`src/rtl/spi_xfer_ctrl.sv`:
```
// spi_xfer_ctrl: multi-byte SPI transaction sequencer placed in front of spi_master.
// Buffers TX/RX bytes in FIFOs, times chip-select setup/hold, and offers a go/busy/done handshake.
module spi_xfer_ctrl #(
  parameter int DEPTH    = 8,
  parameter int CS_SETUP = 4,
  parameter int CS_HOLD  = 4
) (
  input  logic       clk,
  input  logic       rst,
  input  logic [7:0] tx_data,
  input  logic       tx_wr,
  output logic       tx_full,
  output logic [7:0] rx_data,
  input  logic       rx_rd,
  output logic       rx_empty,
  output logic       rx_ovf,
  input  logic [7:0] xfer_len,
  input  logic       go,
  output logic       busy,
  output logic       xfer_done,
  output logic       cs_n,
  output logic       m_start,
  output logic [7:0] m_data,
  input  logic       m_done,
  input  logic [7:0] m_rx
);

  localparam int AW   = $clog2(DEPTH);
  localparam int LW   = AW + 1;
  localparam int TMAX = (CS_SETUP > CS_HOLD) ? CS_SETUP : CS_HOLD;
  localparam int CW   = $clog2(TMAX + 1);

  typedef enum logic [2:0] {S_IDLE, S_SETUP, S_LOAD, S_WAIT, S_HOLD} state_t;

  state_t        state_q, state_d;
  logic [CW-1:0] cnt_q, cnt_d;
  logic [8:0]    rem_q, rem_d;
  logic          ovf_q, ovf_d;
  logic          cs_n_q, busy_q, done_q, m_start_q;
  logic [7:0]    m_data_q;
  logic          tx_pop, rx_got, done_d;

  // TX FIFO
  logic [7:0]    tx_mem [DEPTH];
  logic [AW-1:0] tx_wp_q, tx_rp_q;
  logic [LW-1:0] tx_lvl_q;
  logic          tx_empty, tx_push, tx_avail;
  logic [7:0]    tx_head;

  assign tx_empty = (tx_lvl_q == '0);
  assign tx_full  = (tx_lvl_q == LW'(DEPTH));
  assign tx_push  = tx_wr && !tx_full;
  // An empty FIFO passes a same-cycle host write straight through to the master.
  assign tx_avail = !tx_empty || tx_push;
  assign tx_head  = tx_empty ? tx_data : tx_mem[tx_rp_q];

  always_ff @(posedge clk) begin
    if (tx_push) tx_mem[tx_wp_q] <= tx_data;
  end

  always_ff @(posedge clk or negedge rst) begin
    if (!rst) begin
      tx_wp_q  <= '0;
      tx_rp_q  <= '0;
      tx_lvl_q <= '0;
    end else begin
      if (tx_push) tx_wp_q <= tx_wp_q + 1'b1;
      if (tx_pop)  tx_rp_q <= tx_rp_q + 1'b1;
      if (tx_push && !tx_pop)      tx_lvl_q <= tx_lvl_q + 1'b1;
      else if (!tx_push && tx_pop) tx_lvl_q <= tx_lvl_q - 1'b1;
    end
  end

  // RX FIFO
  logic [7:0]    rx_mem [DEPTH];
  logic [AW-1:0] rx_wp_q, rx_rp_q;
  logic [LW-1:0] rx_lvl_q;
  logic          rx_full, rx_push, rx_pop;

  assign rx_empty = (rx_lvl_q == '0);
  assign rx_full  = (rx_lvl_q == LW'(DEPTH));
  assign rx_push  = rx_got && !rx_full;
  assign rx_pop   = rx_rd && !rx_empty;
  assign rx_data  = rx_empty ? 8'h00 : rx_mem[rx_rp_q];

  always_ff @(posedge clk) begin
    if (rx_push) rx_mem[rx_wp_q] <= m_rx;
  end

  always_ff @(posedge clk or negedge rst) begin
    if (!rst) begin
      rx_wp_q  <= '0;
      rx_rp_q  <= '0;
      rx_lvl_q <= '0;
    end else begin
      if (rx_push) rx_wp_q <= rx_wp_q + 1'b1;
      if (rx_pop)  rx_rp_q <= rx_rp_q + 1'b1;
      if (rx_push && !rx_pop)      rx_lvl_q <= rx_lvl_q + 1'b1;
      else if (!rx_push && rx_pop) rx_lvl_q <= rx_lvl_q - 1'b1;
    end
  end

  // Sequencer next-state logic
  always_comb begin
    state_d = state_q;
    cnt_d   = cnt_q;
    rem_d   = rem_q;
    ovf_d   = ovf_q;
    tx_pop  = 1'b0;
    rx_got  = 1'b0;
    done_d  = 1'b0;
    case (state_q)
      S_IDLE: begin
        if (go) begin
          state_d = S_SETUP;
          cnt_d   = CW'(CS_SETUP - 1);
          rem_d   = (xfer_len == 8'd0) ? 9'd256 : {1'b0, xfer_len};
          ovf_d   = 1'b0;
        end
      end
      S_SETUP: begin
        if (cnt_q == '0) begin
          if (tx_avail) begin
            tx_pop  = 1'b1;
            state_d = S_WAIT;
          end else begin
            state_d = S_LOAD;
          end
        end else begin
          cnt_d = cnt_q - 1'b1;
        end
      end
      S_LOAD: begin
        if (tx_avail) begin
          tx_pop  = 1'b1;
          state_d = S_WAIT;
        end
      end
      S_WAIT: begin
        if (m_done) begin
          rx_got = 1'b1;
          rem_d  = rem_q - 1'b1;
          if (rem_q == 9'd1) begin
            state_d = S_HOLD;
            cnt_d   = CW'(CS_HOLD - 1);
          end else begin
            state_d = S_LOAD;
          end
        end
      end
      S_HOLD: begin
        if (cnt_q == '0) begin
          state_d = S_IDLE;
          done_d  = 1'b1;
        end else begin
          cnt_d = cnt_q - 1'b1;
        end
      end
      default: state_d = S_IDLE;
    endcase
    // A full RX drops the byte even if the host reads in the same cycle.
    if (rx_got && rx_full) ovf_d = 1'b1;
  end

  always_ff @(posedge clk or negedge rst) begin
    if (!rst) begin
      state_q   <= S_IDLE;
      cnt_q     <= '0;
      rem_q     <= '0;
      ovf_q     <= 1'b0;
      cs_n_q    <= 1'b1;
      busy_q    <= 1'b0;
      done_q    <= 1'b0;
      m_start_q <= 1'b0;
      m_data_q  <= 8'h00;
    end else begin
      state_q   <= state_d;
      cnt_q     <= cnt_d;
      rem_q     <= rem_d;
      ovf_q     <= ovf_d;
      cs_n_q    <= (state_d == S_IDLE);
      busy_q    <= (state_d != S_IDLE);
      done_q    <= done_d;
      m_start_q <= tx_pop;
      if (tx_pop) m_data_q <= tx_head;
    end
  end

  assign cs_n      = cs_n_q;
  assign busy      = busy_q;
  assign xfer_done = done_q;
  assign m_start   = m_start_q;
  assign m_data    = m_data_q;
  assign rx_ovf    = ovf_q;

endmodule
```
`config.mk`:
```
export PLATFORM = asap7
export DESIGN_NAME = spi_xfer_ctrl
export DESIGN_NICKNAME = d
export VERILOG_FILES = /design/src/rtl/spi_xfer_ctrl.sv
export SDC_FILE = /design/constraint.sdc
export NUM_CORES = 1
export LEC_CHECK = 0
export BUFFER_PORTS_ARGS = -buffer_cell BUFx2_ASAP7_75t_R
export CAP_MARGIN = 20
export CELL_PAD_IN_SITES_DETAIL_PLACEMENT = 1
export CELL_PAD_IN_SITES_GLOBAL_PLACEMENT = 2
export CORE_MARGIN = 1.5
export CORE_UTILIZATION = 41
export CORNER = BC
export CTS_CLUSTER_DIAMETER = 50
export DETAILED_ROUTE_END_ITERATION = 6
export PLACE_DENSITY = 0.77
export SETUP_SLACK_MARGIN = 20.0
export SLEW_MARGIN = 20
export SYNTH_ARGS = -nofsm -noshare
export SYNTH_HDL_FRONTEND = slang
export SYNTH_SLANG_ARGS = --single-unit
```
`constraint.sdc`:
```
# times in ps, capacitances in fF
create_clock -name clk -period 335 [get_ports clk]
set_input_delay 16.75 -clock clk [delete_from_list [all_inputs] [get_ports clk]]
set_output_delay 16.75 -clock clk [all_outputs]
set_load 0.5 [all_outputs]
```
**After elaboration in Yosys (flattened, before gate mapping)**

Memory sizes are Yosys's and may differ from the RTL's.
Cells that the tools add are included.

- Add/subtract/negate cells: 10
- Multiply operators: 0
- Divide/modulo/power cells: 0
- Order comparisons: 0
- Equality and inequality tests: 11
- Shift-type cells: 0
- Multiplexer cells: 37
- Bitwise logic cells: 0
- Reductions and logical operators: 34

Operators by type and width:

| kind | number |
|---|---|
| $mux W3 | 10 |
| $mux W9 | 3 |
| $pmux W9 S2 | 1 |
| $mux W4 | 4 |
| $mux W8 | 2 |
| $pmux W3 S5 | 1 |
| $mux W1 | 14 |
| $add A3 B1 Y3 const B | 4 |
| $reduce_bool A2 Y1 | 5 |
| $eq A9 B1 Y1 const B | 1 |
| $logic_not A3 Y1 | 3 |
| $pmux W3 S3 | 1 |
| $sub A9 B1 Y9 const B | 1 |
| $add A4 B1 Y4 const B | 2 |
| $eq A4 B4 Y1 const B | 2 |
| $logic_and A1 B1 Y1 | 8 |
| $logic_not A1 Y1 | 8 |
| $logic_not A4 Y1 | 2 |
| $logic_not A8 Y1 | 1 |
| $ne A2 B2 Y1 const B | 4 |
| $sub A4 B1 Y4 const B | 2 |
| $eq A3 B2 Y1 const B | 2 |
| $reduce_bool A3 Y1 | 2 |
| $reduce_and A5 Y1 | 1 |
| 8 further kinds | 8 |

- Bits in registers: 48
- Bits in latches: 0
- Memory bits (writable): 128
- Memory bits (read-only): 0
- Bits of input ports: 30
- Output and inout bits: 23
- Logic and storage cells: 109
- Memories kept: 2

Memories:

| name | words | width | rd ports | clocked after Yosys merged registers in | wr ports | line | source |
|---|---|---|---|---|---|---|---|
| rx_mem | 8 | 8 | 1 | 0 | 1 | 75 | `logic [7:0] rx_mem [DEPTH];` |
| tx_mem | 8 | 8 | 1 | 0 | 1 | 44 | `logic [7:0] tx_mem [DEPTH];` |

**Logic depth before layout (Yosys ltp)**

Gate-level depths: netlist of the first run.

- Depth in word-level cells: 10
- Mapped depth: 10

**Worst setup path before layout of the first run**

Ideal clock, no wire load.

- Path kind: reg-to-reg
- From: register rx_lvl_q[0]
- To: register rx_lvl_q[2]
- Arrival time: 243.8 ps
- Required time: 320.3 ps
- Setup slack: 76.5 ps
- Cell stages (with the launch flop): 11
- Path buffers: 0
- Clock period less this slack: 258.5 ps
- Path through: DFFASRHQNx1 AND3x2 NAND2x2 INVx6 NOR2x2 OR3x2 INVx1 FAx1 OR3x1 OAI22x1 XNOR2x2

- Word-level cells in the longest chain between the ends: 6
- Elaborated cells on any way between the ends: 15

RTL lines:

| element | line | source |
|---|---|---|
| start: declaration | 77 | `logic [LW-1:0] rx_lvl_q;` |
| start signal: assignment | 98 | `if (rx_push && !rx_pop) rx_lvl_q <= rx_lvl_q + 1'b1;` |
| start signal: assignment | 99 | `else if (!rx_push && rx_pop) rx_lvl_q <= rx_lvl_q - 1'b1;` |
| $logic_not A4 Y1 * | 80 | `assign rx_empty = (rx_lvl_q == '0);` |
| net rx_empty | 15 | `output logic rx_empty,` |
| $logic_not A1 Y1 * | 83 | `assign rx_pop = rx_rd && !rx_empty;` |
| $logic_and A1 B1 Y1 * | 83 |  |
| $logic_not A1 Y1 | 98 |  |
| $logic_and A1 B1 Y1 | 98 |  |
| $mux W4 or $reduce_bool A2 Y1 (tied branches) | n/a |  |

The timed path passes the listed nets; every way through them passes the cells marked *. The select of a mux whose other input is x is not followed.
A chain may end at the register's enable or synchronous reset.

**Final worst setup path of the first run**

- From: register rx_rp_q[0]
- To: output rx_data[0]

- Word-level cells in the longest chain between the ends: 2

RTL lines:

| element | line | source |
|---|---|---|
| start: declaration | 76 | `logic [AW-1:0] rx_wp_q, rx_rp_q;` |
| start signal: assignment | 97 | `if (rx_pop) rx_rp_q <= rx_rp_q + 1'b1;` |
| $mem_v2 Z8 W8 | n/a |  |
| $mux W8 | 84 | `assign rx_data = rx_empty ? 8'h00 : rx_mem[rx_rp_q];` |
| end: declaration | 13 | `output logic [7:0] rx_data,` |

No other way between the ends.

==> out/results.tsv, run 1 <==
metric	value	unit
synth_top_area_share	28.8	%
hold_start	m_rx[3]	
seq_power_share	39.6	%
hold-path-cell-count	4	
fin_crit	291	ps
intPower	3.04	mW
firstDrtPassIters	4	
grt_pass1_wl	4310	µm
grt_setup_unrepaired	no	
place.gp.congestion	0.537	
grt_pass1_vias	8355	
drtIter0Drc	174	
ys_warn_count	1	
p_leak	82.8	nW
drc	0	
hold_path.class	input port to flop	
dp_hpwl	1760	µm
n_antenna_cell	0	
ys_types	45	
worstReg2RegEnd	rx_lvl_q[2]$_DFFE_PN0P_	
r2r-start	rx_lvl_q[0]$_DFFE_PN0P_	
ctsHtreeMaxLevel	4	
cp_slowest_cell	DFFASRHQNx1	
root_buffer	BUFx4	
synthCells	989	
fin_nets	1167	
final-hold-violation-count	0	
cts_tree	built	
syn_avg_cell_area	0.131	µm²
worst_slew_margin_rel	56.8	%
max_freq	3440	MHz
placedInstanceArea	133	µm²
track_usage	7.74	%
synth_seq_cells	176	
fp.dieW	20.8	µm
cp-start-kind	flop	
dr_total_vias	8927	
cp_num_buf_inv	2	
critPathRequiredTime	318	ps
die_h	20.8	µm
cts_max_path_buffers	2	
async_flop_share	27.3	%
dieArea	432	µm²
slew_violations	0	
seq_area_frac_synth	42.8	%
cp_top_family	flip-flops	
area_growth	12.4	%
sw_frac_of_total	35.4	%
start_util	41.6	%
post-route-util	46.8	%
numPortBuffers	52	
ios	53	
end_kind	primary output	
path_clk_slew	15	ps
critPathLaunch	rx_rp_q[0]$_DFFE_PN0P_	
max_cap_violations	0	
grt-ovfl-total	0	
syn_area	130	µm²
rrSetupSlack	63	ps
antenna_left	0	
synthFlopType	DFFHQNx1	
synth_top_area_cell	DFFHQNx1	
setup_viol	0	
std_cell_rows	65	
worstMarginPinSlew	138	ps
cp.arrival	274	ps
wire_per_inst	2.14	µm
cts_buffers	17	
fin_area	146	µm²
reg2reg_depth	10	
crit_path_max_fanout	66	
status	complete, no violations	
tns	0	ps
core_area	312	µm²
ir_worst_vdd	6.36	mV
clock_sinks	176	
drt-vias-per-instance	6.99	
post-cts-setup-buffer-count	0	
p_clk_share	14.3	%
fin_skew	4.76	ps
routed_wl	2730	µm
crit_type	flop to primary output	
grt_start_max_net_pins	67	
drive_gt1_share	34.0	%
p_comb_share	46.1	%
power.switching	1.67	mW
worstHoldEndpoint	rx_mem[3][3]$_DFFE_PP_	
synth_area_leaders	DFFHQNx1 29%, DFFASRHQNx1 14%, NAND2x1 10%	
path_cells	BUFx6f, OA211x2, OR3x1, AND3x1, BUFx2	
fin_crit_sh	86.8	%
cellPowerDensity	32300	mW/mm²
max_stage_delay	48	ps
insertion_delay	65	ps
synthesized netlist by cell type (3+ instances only):
library cell  count
BUFx4f            3
OAI21x1          11
BUFx2            35
OR5x1             3
BUFx6f           10
OAI22x1           4
AND4x1           10
AOI21x1           3
OA21x2           89
NOR2x1           53
DFFHQNx1        128
OA22x2            9
NAND2x1         153
OR2x2             5
BUFx3            25
AND3x1           33
INVx1           112
OR4x1            17
AND2x2            7
DFFASRHQNx1      48
OR3x1            49
AO21x1           71
XNOR2x2          13
AOI22x1           5
OA211x2          67
power by group through the flow:
stage	registers, mW	logic [mW]	clock network (mW)
after floorplan	1.82	1.96	0
after global placement	1.89	2.10	0
after detailed placement	1.89	2.11	0
after CTS	1.87	2.18	0.682
after global routing	1.89	2.29	0.706
final	1.87	2.17	0.672
kinds of logic (layout without fill, tap and decap cells):
group	Yosys count	in the layout	synth area share, %
other	1	48	0.0337
AO/OA/AOI/OAI	267	267	22.1
flip-flops	176	176	42.8
AND/OR/NAND/NOR	339	339	23.6
buffers and inverters	190	302	9.41
XOR/XNOR	14	14	1.73
adder cells (fa/ha/maj)	2	2	0.315
layer usage:
metal	global-route usage [%]	share of wire, %	vias up	routed length (µm)
M4	2.12	5.2	55	142
M6	0	0	0	0
M7	0	0	-	0
M2	19.2	46	5054	1250
M3	14.9	47	276	1290
M1	-	-	3542	-
M5	1.62	2.0	0	56
worst register-to-register path, delay by kind of cell (launching register included):
| family | cells | stage delay (ps) |
|---|---|---|
| AO/OA/AOI/OAI | 1 | 12 |
| XOR/XNOR | 1 | 23 |
| flip-flops | 1 | 59 |
| buffers and inverters | 2 | 25 |
| adder cells (fa/ha/maj) | 1 | 18 |
| AND/OR/NAND/NOR | 5 | 123 |
area by class of cell:
| cell class | count | area (µm²) |
|---|---|---|
| clock buffers | 18 | 3.44 |
| clock inverters | 14 | 2.35 |
| fillers | 2075 | 166 |
| inverters | 115 | 5.13 |
| multi-input cells | 622 | 62.0 |
| flip-flops and latches | 176 | 55.5 |
| well taps | 130 | 3.79 |
| tie cells | 48 | 2.10 |
| repair buffers | 155 | 11.5 |
layout by cell type (no fill, tap or decap), types with 4 or more instances in the layout:
cell,synthesis,final
NAND2x1,153,153
BUFx2,35,147
DFFHQNx1,128,128
INVx1,112,112
OA21x2,89,89
AO21x1,71,71
OA211x2,67,67
NOR2x1,53,53
OR3x1,49,49
DFFASRHQNx1,48,48
TIEHIx1,1,48
AND3x1,33,33
OR4x1,17,17
BUFx10,0,16
XNOR2x2,13,13
OAI21x1,11,11
AND4x1,10,10
OA22x2,9,9
BUFx3,25,8
AND2x2,7,7
INVx6,1,5
OR2x2,5,5
AOI22x1,5,5
OAI22x1,4,4
worst max path at each step:
stage / cells after the start / slack, ps / to
4_1_cts: 6 / 62 / rx_data[0]
5_1_grt: 5 / 39 / rx_data[3]
3_3_place_gp: 10 / 67 / rx_lvl_q[2]$_DFFE_PN0P_
6_report: 5 / 44 / rx_data[0]
3_5_place_dp: 10 / 64 / rx_lvl_q[2]$_DFFE_PN0P_
2_1_floorplan: 10 / 77 / rx_lvl_q[2]$_DFFE_PN0P_
sequential cells by signal, indices dropped and copies added, names as in the netlist:
name	flops
xfer_done	1
rx_rp_q	3
tx_rp_q	3
tx_lvl_q	4
rx_lvl_q	4
rx_mem	64
rx_wp_q	3
m_start	1
tx_mem	64
state_q	3
cnt_q	3
m_data	8
cs_n	1
rem_q	9
tx_wp_q	3
busy	1
rx_ovf	1
through the flow:
stage	setup WS (ps)	cells	hold WS (ps)	total power, mW
final	44.1	1278	3.13	4.71
after global routing	39.0	1278	0.248	4.89
after CTS	61.5	1277	0.237	4.73
after detailed placement	64.1	1152	25.2	4.00
after global placement	66.6	1152	25.5	3.99
after floorplan	76.5	1036	-9.04	3.77
what timing repair did:
action                                  4_1_cts  5_1_grt
endpoints found under the setup margin        0        0
hold endpoints to repair                    173        1
hold buffers                                 93        1
resized for setup                             0        0
Power figures use the tool's default switching activity.
==> run 2: changes to the inputs <==
--- a/config.mk
+++ b/config.mk
@@ -5,7 +5,7 @@
 export SDC_FILE = /design/constraint.sdc
 export NUM_CORES = 1
 export LEC_CHECK = 0
-export BUFFER_PORTS_ARGS = -buffer_cell BUFx2_ASAP7_75t_R
+export BUFFER_PORTS_ARGS = -buffer_cell BUFx4_ASAP7_75t_R
 export CAP_MARGIN = 20
 export CELL_PAD_IN_SITES_DETAIL_PLACEMENT = 1
 export CELL_PAD_IN_SITES_GLOBAL_PLACEMENT = 2
==> out/results.tsv, run 2 (synthesized netlist as in run 1, its figures left out) <==
metric	value	unit	change
status	complete, no violations		
post-cts-setup-buffer-count	0		unchanged
dr_total_vias	8768		-1.8%
worstReg2RegEnd	rx_lvl_q[2]$_DFFE_PN0P_		
ctsHtreeMaxLevel	4		unchanged
cp-endpoint	rx_data[0]		
grt-ovfl-total	0		unchanged
antenna_left	0		unchanged
fin_skew	4.40	ps	-0.357 ps
end_kind	primary output		
hold_path.class	input port to flop		
numPortBuffers	52		unchanged
nFillCells	2020		-2.7%
n_antenna_cell	0		unchanged
critPathLaunch	rx_rp_q[0]$_DFFE_PN0P_		
grt_setup_unrepaired	no		
p_leak	85.2	nW	+2.9%
grt_start_max_net_pins	67		unchanged
die_h	20.8	µm	unchanged
cts_tree	built		
grt_pass1_vias	8071		-3.4%
setup_viol	0		unchanged
wl_m4	170	µm	+20%
critPathRequiredTime	318	ps	about the same
max_cap_violations	0		unchanged
routed_wl	2700	µm	-1.2%
cp.arrival	275	ps	about the same
rrSetupSlack	60	ps	-3 ps
hold_start	m_rx[4]		
start_util	41.6	%	unchanged
dp_hpwl	1740	µm	-1.3%
wire_per_inst	2.16	µm	+0.89%
clock_sinks	176		unchanged
wl_m2	1220	µm	-2.6%
drive_gt1_share	32.4	%	-1.6 points
drtIter0Drc	193		+11%
grt_pass1_wl	4240	µm	-1.8%
cts_max_path_buffers	2		unchanged
worst_slew_margin_rel	43.1	%	-14 points
layout_common_cells	153 x NAND2x1, 128 x DFFHQNx1, 112 x INVx1, 89 x OA21x2, 71 x AO21x1		
root_buffer	BUFx4		
insertion_delay	64	ps	about the same
fin_crit_sh	87.2	%	+0.31 points
std_cell_rows	65		unchanged
crit_type	flop to primary output		
worstMarginPinSlew	182	ps	+44.0 ps
seq_area	55.5	µm²	unchanged
multiInputGateArea	62.0	µm²	unchanged
ios	53		unchanged
tns	0	ps	unchanged
wl_m3	1250	µm	-2.4%
cp-start-kind	flop		
fin_nets	1140		-2.3%
final_common_cell	NAND2x1		
path_clk_slew	14	ps	about the same
crit_path_max_fanout	66		unchanged
place.gp.congestion	0.531		-1.1%
largest_registers	rx_mem: 64 flops, tx_mem: 64 flops, rem_q: 9 flops		
final-hold-violation-count	0		unchanged
fin_cells	1251		-2.1%
core_area	312	µm²	unchanged
max_freq	3430	MHz	-0.35%
reg2reg_depth	10		unchanged
drc	0		unchanged
slew_violations	0		unchanged
track_usage	7.65	%	-0.089 points
drt-vias-per-instance	7.01		+0.34%
r2r-start	rx_lvl_q[0]$_DFFE_PN0P_		
cellPowerDensity	33500	mW/mm²	+3.6%
area_growth	12.8	%	
fp.dieW	20.8	µm	unchanged
cts_resized	0		unchanged
firstDrtPassIters	4		unchanged
ir_worst_vdd	7.96	mV	+25%
dp_cells	1150		-0.17%
fin_crit	292	ps	+1.03 ps
dieArea	432	µm²	unchanged
cts_buffers	17		unchanged
-- run 2: cell types whose count changed in the layout (fill, tap and decap cells not counted), moves of 3 or more --
cell    change
BUFx24      +4
BUFx4f      +3
BUFx2      -78
INVx6       -4
BUFx12      +3
BUFx4      +52
-- run 2: how the worst min path moves through the flow --
stage	endpoint	slack [ps]	depth (start not counted)
6_report	rx_mem[1][4]$_DFFE_PP_	5	4
5_1_grt	rx_mem[1][4]$_DFFE_PP_	0.5	4
4_1_cts	rx_lvl_q[3]$_DFFE_PN0P_	0.4	5
3_5_place_dp	m_data[6]$_DFFE_PN0P_	36	1
3_3_place_gp	m_data[6]$_DFFE_PN0P_	37	1
2_1_floorplan	cs_n$_DFF_PN1_	-9	0
-- run 2: cell type report --
type	instances	share of cell area, %
clock buffers	27	4.21
clock inverters	5	0.478
inverters	115	3.51
multi-input cells	622	42.3
flip-flops and latches	176	37.9
well taps	130	2.59
tie cells	48	1.43
repair buffers	128	7.52
-- run 2: timing repair --
item	CTS	global route
hold buffers	69	0
endpoints found under the hold margin	202	0
endpoints found under the setup margin	0	0
-- run 2: report_power, final --
part           total, mW  internal, mW  switching [mW]
clock              0.853         0.532           0.321
sequential          1.86          1.49           0.367
combinational       2.19          1.25           0.939
total               4.90          3.27            1.63
-- run 2: routing by layer --
metal,GRT usage [%],share of wire (%),vias to the layer above
M3,14.4,46,271
M6,0,0,0
M5,1.88,2.1,0
M1,-,-,3488
M2,19.0,45,4958
M4,2.19,6.3,51
M7,0,0,-
-- run 2: through the flow --
step	total power [mW]	instance area [µm²]	worst slack, ps	util, %	hold WS, ps
floorplan	3.77	132	76.5	-	-9.04
global placement	4.04	134	66.3	43.1	36.8
detailed placement	4.05	134	62.5	43.1	36.5
CTS	4.93	146	47.4	46.9	0.441
global route	5.08	146	29.5	46.9	0.514
finish	4.90	146	43.0	46.9	5.16
-- run 2: worst max-delay path: stages (launching register included) --
cell         delay [ps]
DFFASRHQNx1          48
BUFx6f               29
OA211x2              46
OR3x1                22
AND3x1               15
BUFx4                18
==> run 3: changes to the inputs <==
--- a/config.mk
+++ b/config.mk
@@ -14,6 +14,7 @@
 export CORNER = BC
 export CTS_CLUSTER_DIAMETER = 50
 export DETAILED_ROUTE_END_ITERATION = 6
+export GPL_TIMING_DRIVEN = 0
 export PLACE_DENSITY = 0.77
 export SETUP_SLACK_MARGIN = 20.0
 export SLEW_MARGIN = 20
==> out/results.tsv, run 3 (synthesized netlist as in run 1, its figures left out) <==
metric	value	unit	change
wl_m4	140	µm	-18%
status	complete, no violations		
area_growth	16.3	%	
dieArea	432	µm²	unchanged
cts_resized	0		unchanged
r2r-start	rx_lvl_q[0]$_DFFE_PN0P_		
fin_crit	280	ps	-11.7 ps
crit_path_max_fanout	10		-85%
grt_setup_unrepaired	no		
path_clk_slew	15	ps	about the same
post-cts-setup-buffer-count	0		unchanged
drive_gt1_share	35.8	%	+3.4 points
fin_nets	1200		+5.3%
ctsHtreeMaxLevel	4		unchanged
setup_viol	0		unchanged
cts_max_path_buffers	2		unchanged
n_antenna_cell	0		unchanged
grt_pass1_wl	4560	µm	+7.6%
drt-vias-per-instance	7.04		+0.43%
finalPower	4.92	mW	+0.44%
cp-start-kind	flop		
ir_worst_vdd	6.06	mV	-24%
grt_start_max_net_pins	49		-27%
cts_tree	built		
fin_skew	4.61	ps	+0.208 ps
hold_path.class	input port to flop		
fp.dieW	20.8	µm	unchanged
std_cell_rows	65		unchanged
final_common_cell	NAND2x1		
worst_slew_margin_rel	43.9	%	+0.83 points
die_h	20.8	µm	unchanged
dr_total_vias	9221		+5.2%
grt-ovfl-total	0		unchanged
routed_wl	2990	µm	+11%
numPortBuffers	44		-15%
dp_hpwl	2110	µm	+21%
crit_type	flop to primary output		
worstMarginPinSlew	179	ps	-2.64 ps
place.gp.congestion	0.561		+5.6%
drtIter0Drc	174		-9.8%
final-hold-violation-count	0		unchanged
drc	0		unchanged
end_kind	primary output		
wire_per_inst	2.28	µm	+5.8%
p_leak	91.9	nW	+7.8%
slew_violations	0		unchanged
core_area	312	µm²	unchanged
start_util	41.6	%	unchanged
track_usage	8.39	%	+0.73 points
tns	0	ps	unchanged
layout_common_cells	153 x NAND2x1, 128 x DFFHQNx1, 112 x INVx1, 107 x BUFx2, 89 x OA21x2		
worstReg2RegEnd	rx_lvl_q[2]$_DFFE_PN0P_		
cp-endpoint	rx_data[5]		
wl_m2	1390	µm	+14%
largest_registers	rx_mem: 64 flops, tx_mem: 64 flops, rem_q: 9 flops		
antenna_left	0		unchanged
insertion_delay	64	ps	about the same
firstDrtPassIters	4		unchanged
critPathRequiredTime	318	ps	about the same
cp.arrival	263	ps	-12 ps
grt_pass1_vias	8480		+5.1%
fin_crit_sh	83.7	%	-3.5 points
clock_sinks	176		unchanged
reg2reg_depth	10		unchanged
hold_start	rx_rd		
max_freq	3570	MHz	+4.2%
max_cap_violations	0		unchanged
wl_m3	1400	µm	+12%
rrSetupSlack	56	ps	-4 ps
root_buffer	BUFx4		
critPathLaunch	rx_rp_q[1]$_DFFE_PN0P_		
cts_buffers	17		unchanged
cellPowerDensity	32600	mW/mm²	-2.5%
ios	53		unchanged
max_stage_delay	60	ps	+12 ps
path_cells	INVx1, BUFx2, OA211x2, OR3x1, AND3x1, BUFx4		
cp_slowest_cell	DFFASRHQNx1		
==> run 3: worst min path at each step <==
stage	slack, ps	endpoint	cells after the start
final	5	rx_lvl_q[3]$_DFFE_PN0P_	5
after global routing	2	rx_lvl_q[3]$_DFFE_PN0P_	5
after CTS	0.6	rx_lvl_q[3]$_DFFE_PN0P_	5
after detailed placement	36	m_data[6]$_DFFE_PN0P_	1
after global placement	35	m_data[6]$_DFFE_PN0P_	1
after floorplan	-9	cs_n$_DFF_PN1_	0
==> run 3: report_power, final <==
| part | internal [mW] | switching, mW | leakage [nW] |
|---|---|---|---|
| clock network | 0.449 | 0.311 | 5.38 |
| logic | 1.32 | 1.02 | 62.2 |
| registers | 1.49 | 0.331 | 24.4 |
==> run 3: metal layers <==
layer | share of wire, % | GRT usage, % | up-vias
M7 | 0 | 0 | -
M6 | 0 | 0 | 0
M5 | 2.1 | 1.93 | 0
M4 | 4.7 | 1.78 | 58
M3 | 47 | 16.1 | 305
M2 | 46 | 21.1 | 5251
M1 | - | - | 3607
==> run 3: area by class of cell <==
type	instances	area, µm²
multi-input cells	622	62.0
flip-flops and latches	176	55.5
clock inverters	6	0.496
clock buffers	25	5.25
plain buffers	75	7.07
inverters	115	5.13
well taps	130	3.79
repair buffers	113	9.52
fillers	2096	161
tie cells	48	2.10
==> run 3: worst max-delay path, delay by kind of cell (launching register included) <==
family,cells,cell delay (ps)
buffers and inverters,3,70
flip-flops,1,60
AND/OR/NAND/NOR,2,35
AO/OA/AOI/OAI,1,30
==> run 3: per-stage QoR <==
stage	setup WS, ps	utilization (%)	hold WS [ps]	cell area, µm²	std cells
final	54.8	48.4	5.18	151	1310
after global routing	43.0	48.4	2.08	151	1310
after CTS	53.6	48.4	0.613	151	1310
after detailed placement	61.0	44.9	36.0	140	1210
after global placement	62.0	44.9	34.5	140	1210
after floorplan	76.5	-	-9.04	132	1036
==> run 3: repair_timing <==
action / CTS / global route
setup endpoints to repair: 0 / 0
endpoints found under the hold margin: 199 / 0
hold buffers: 69 / 0
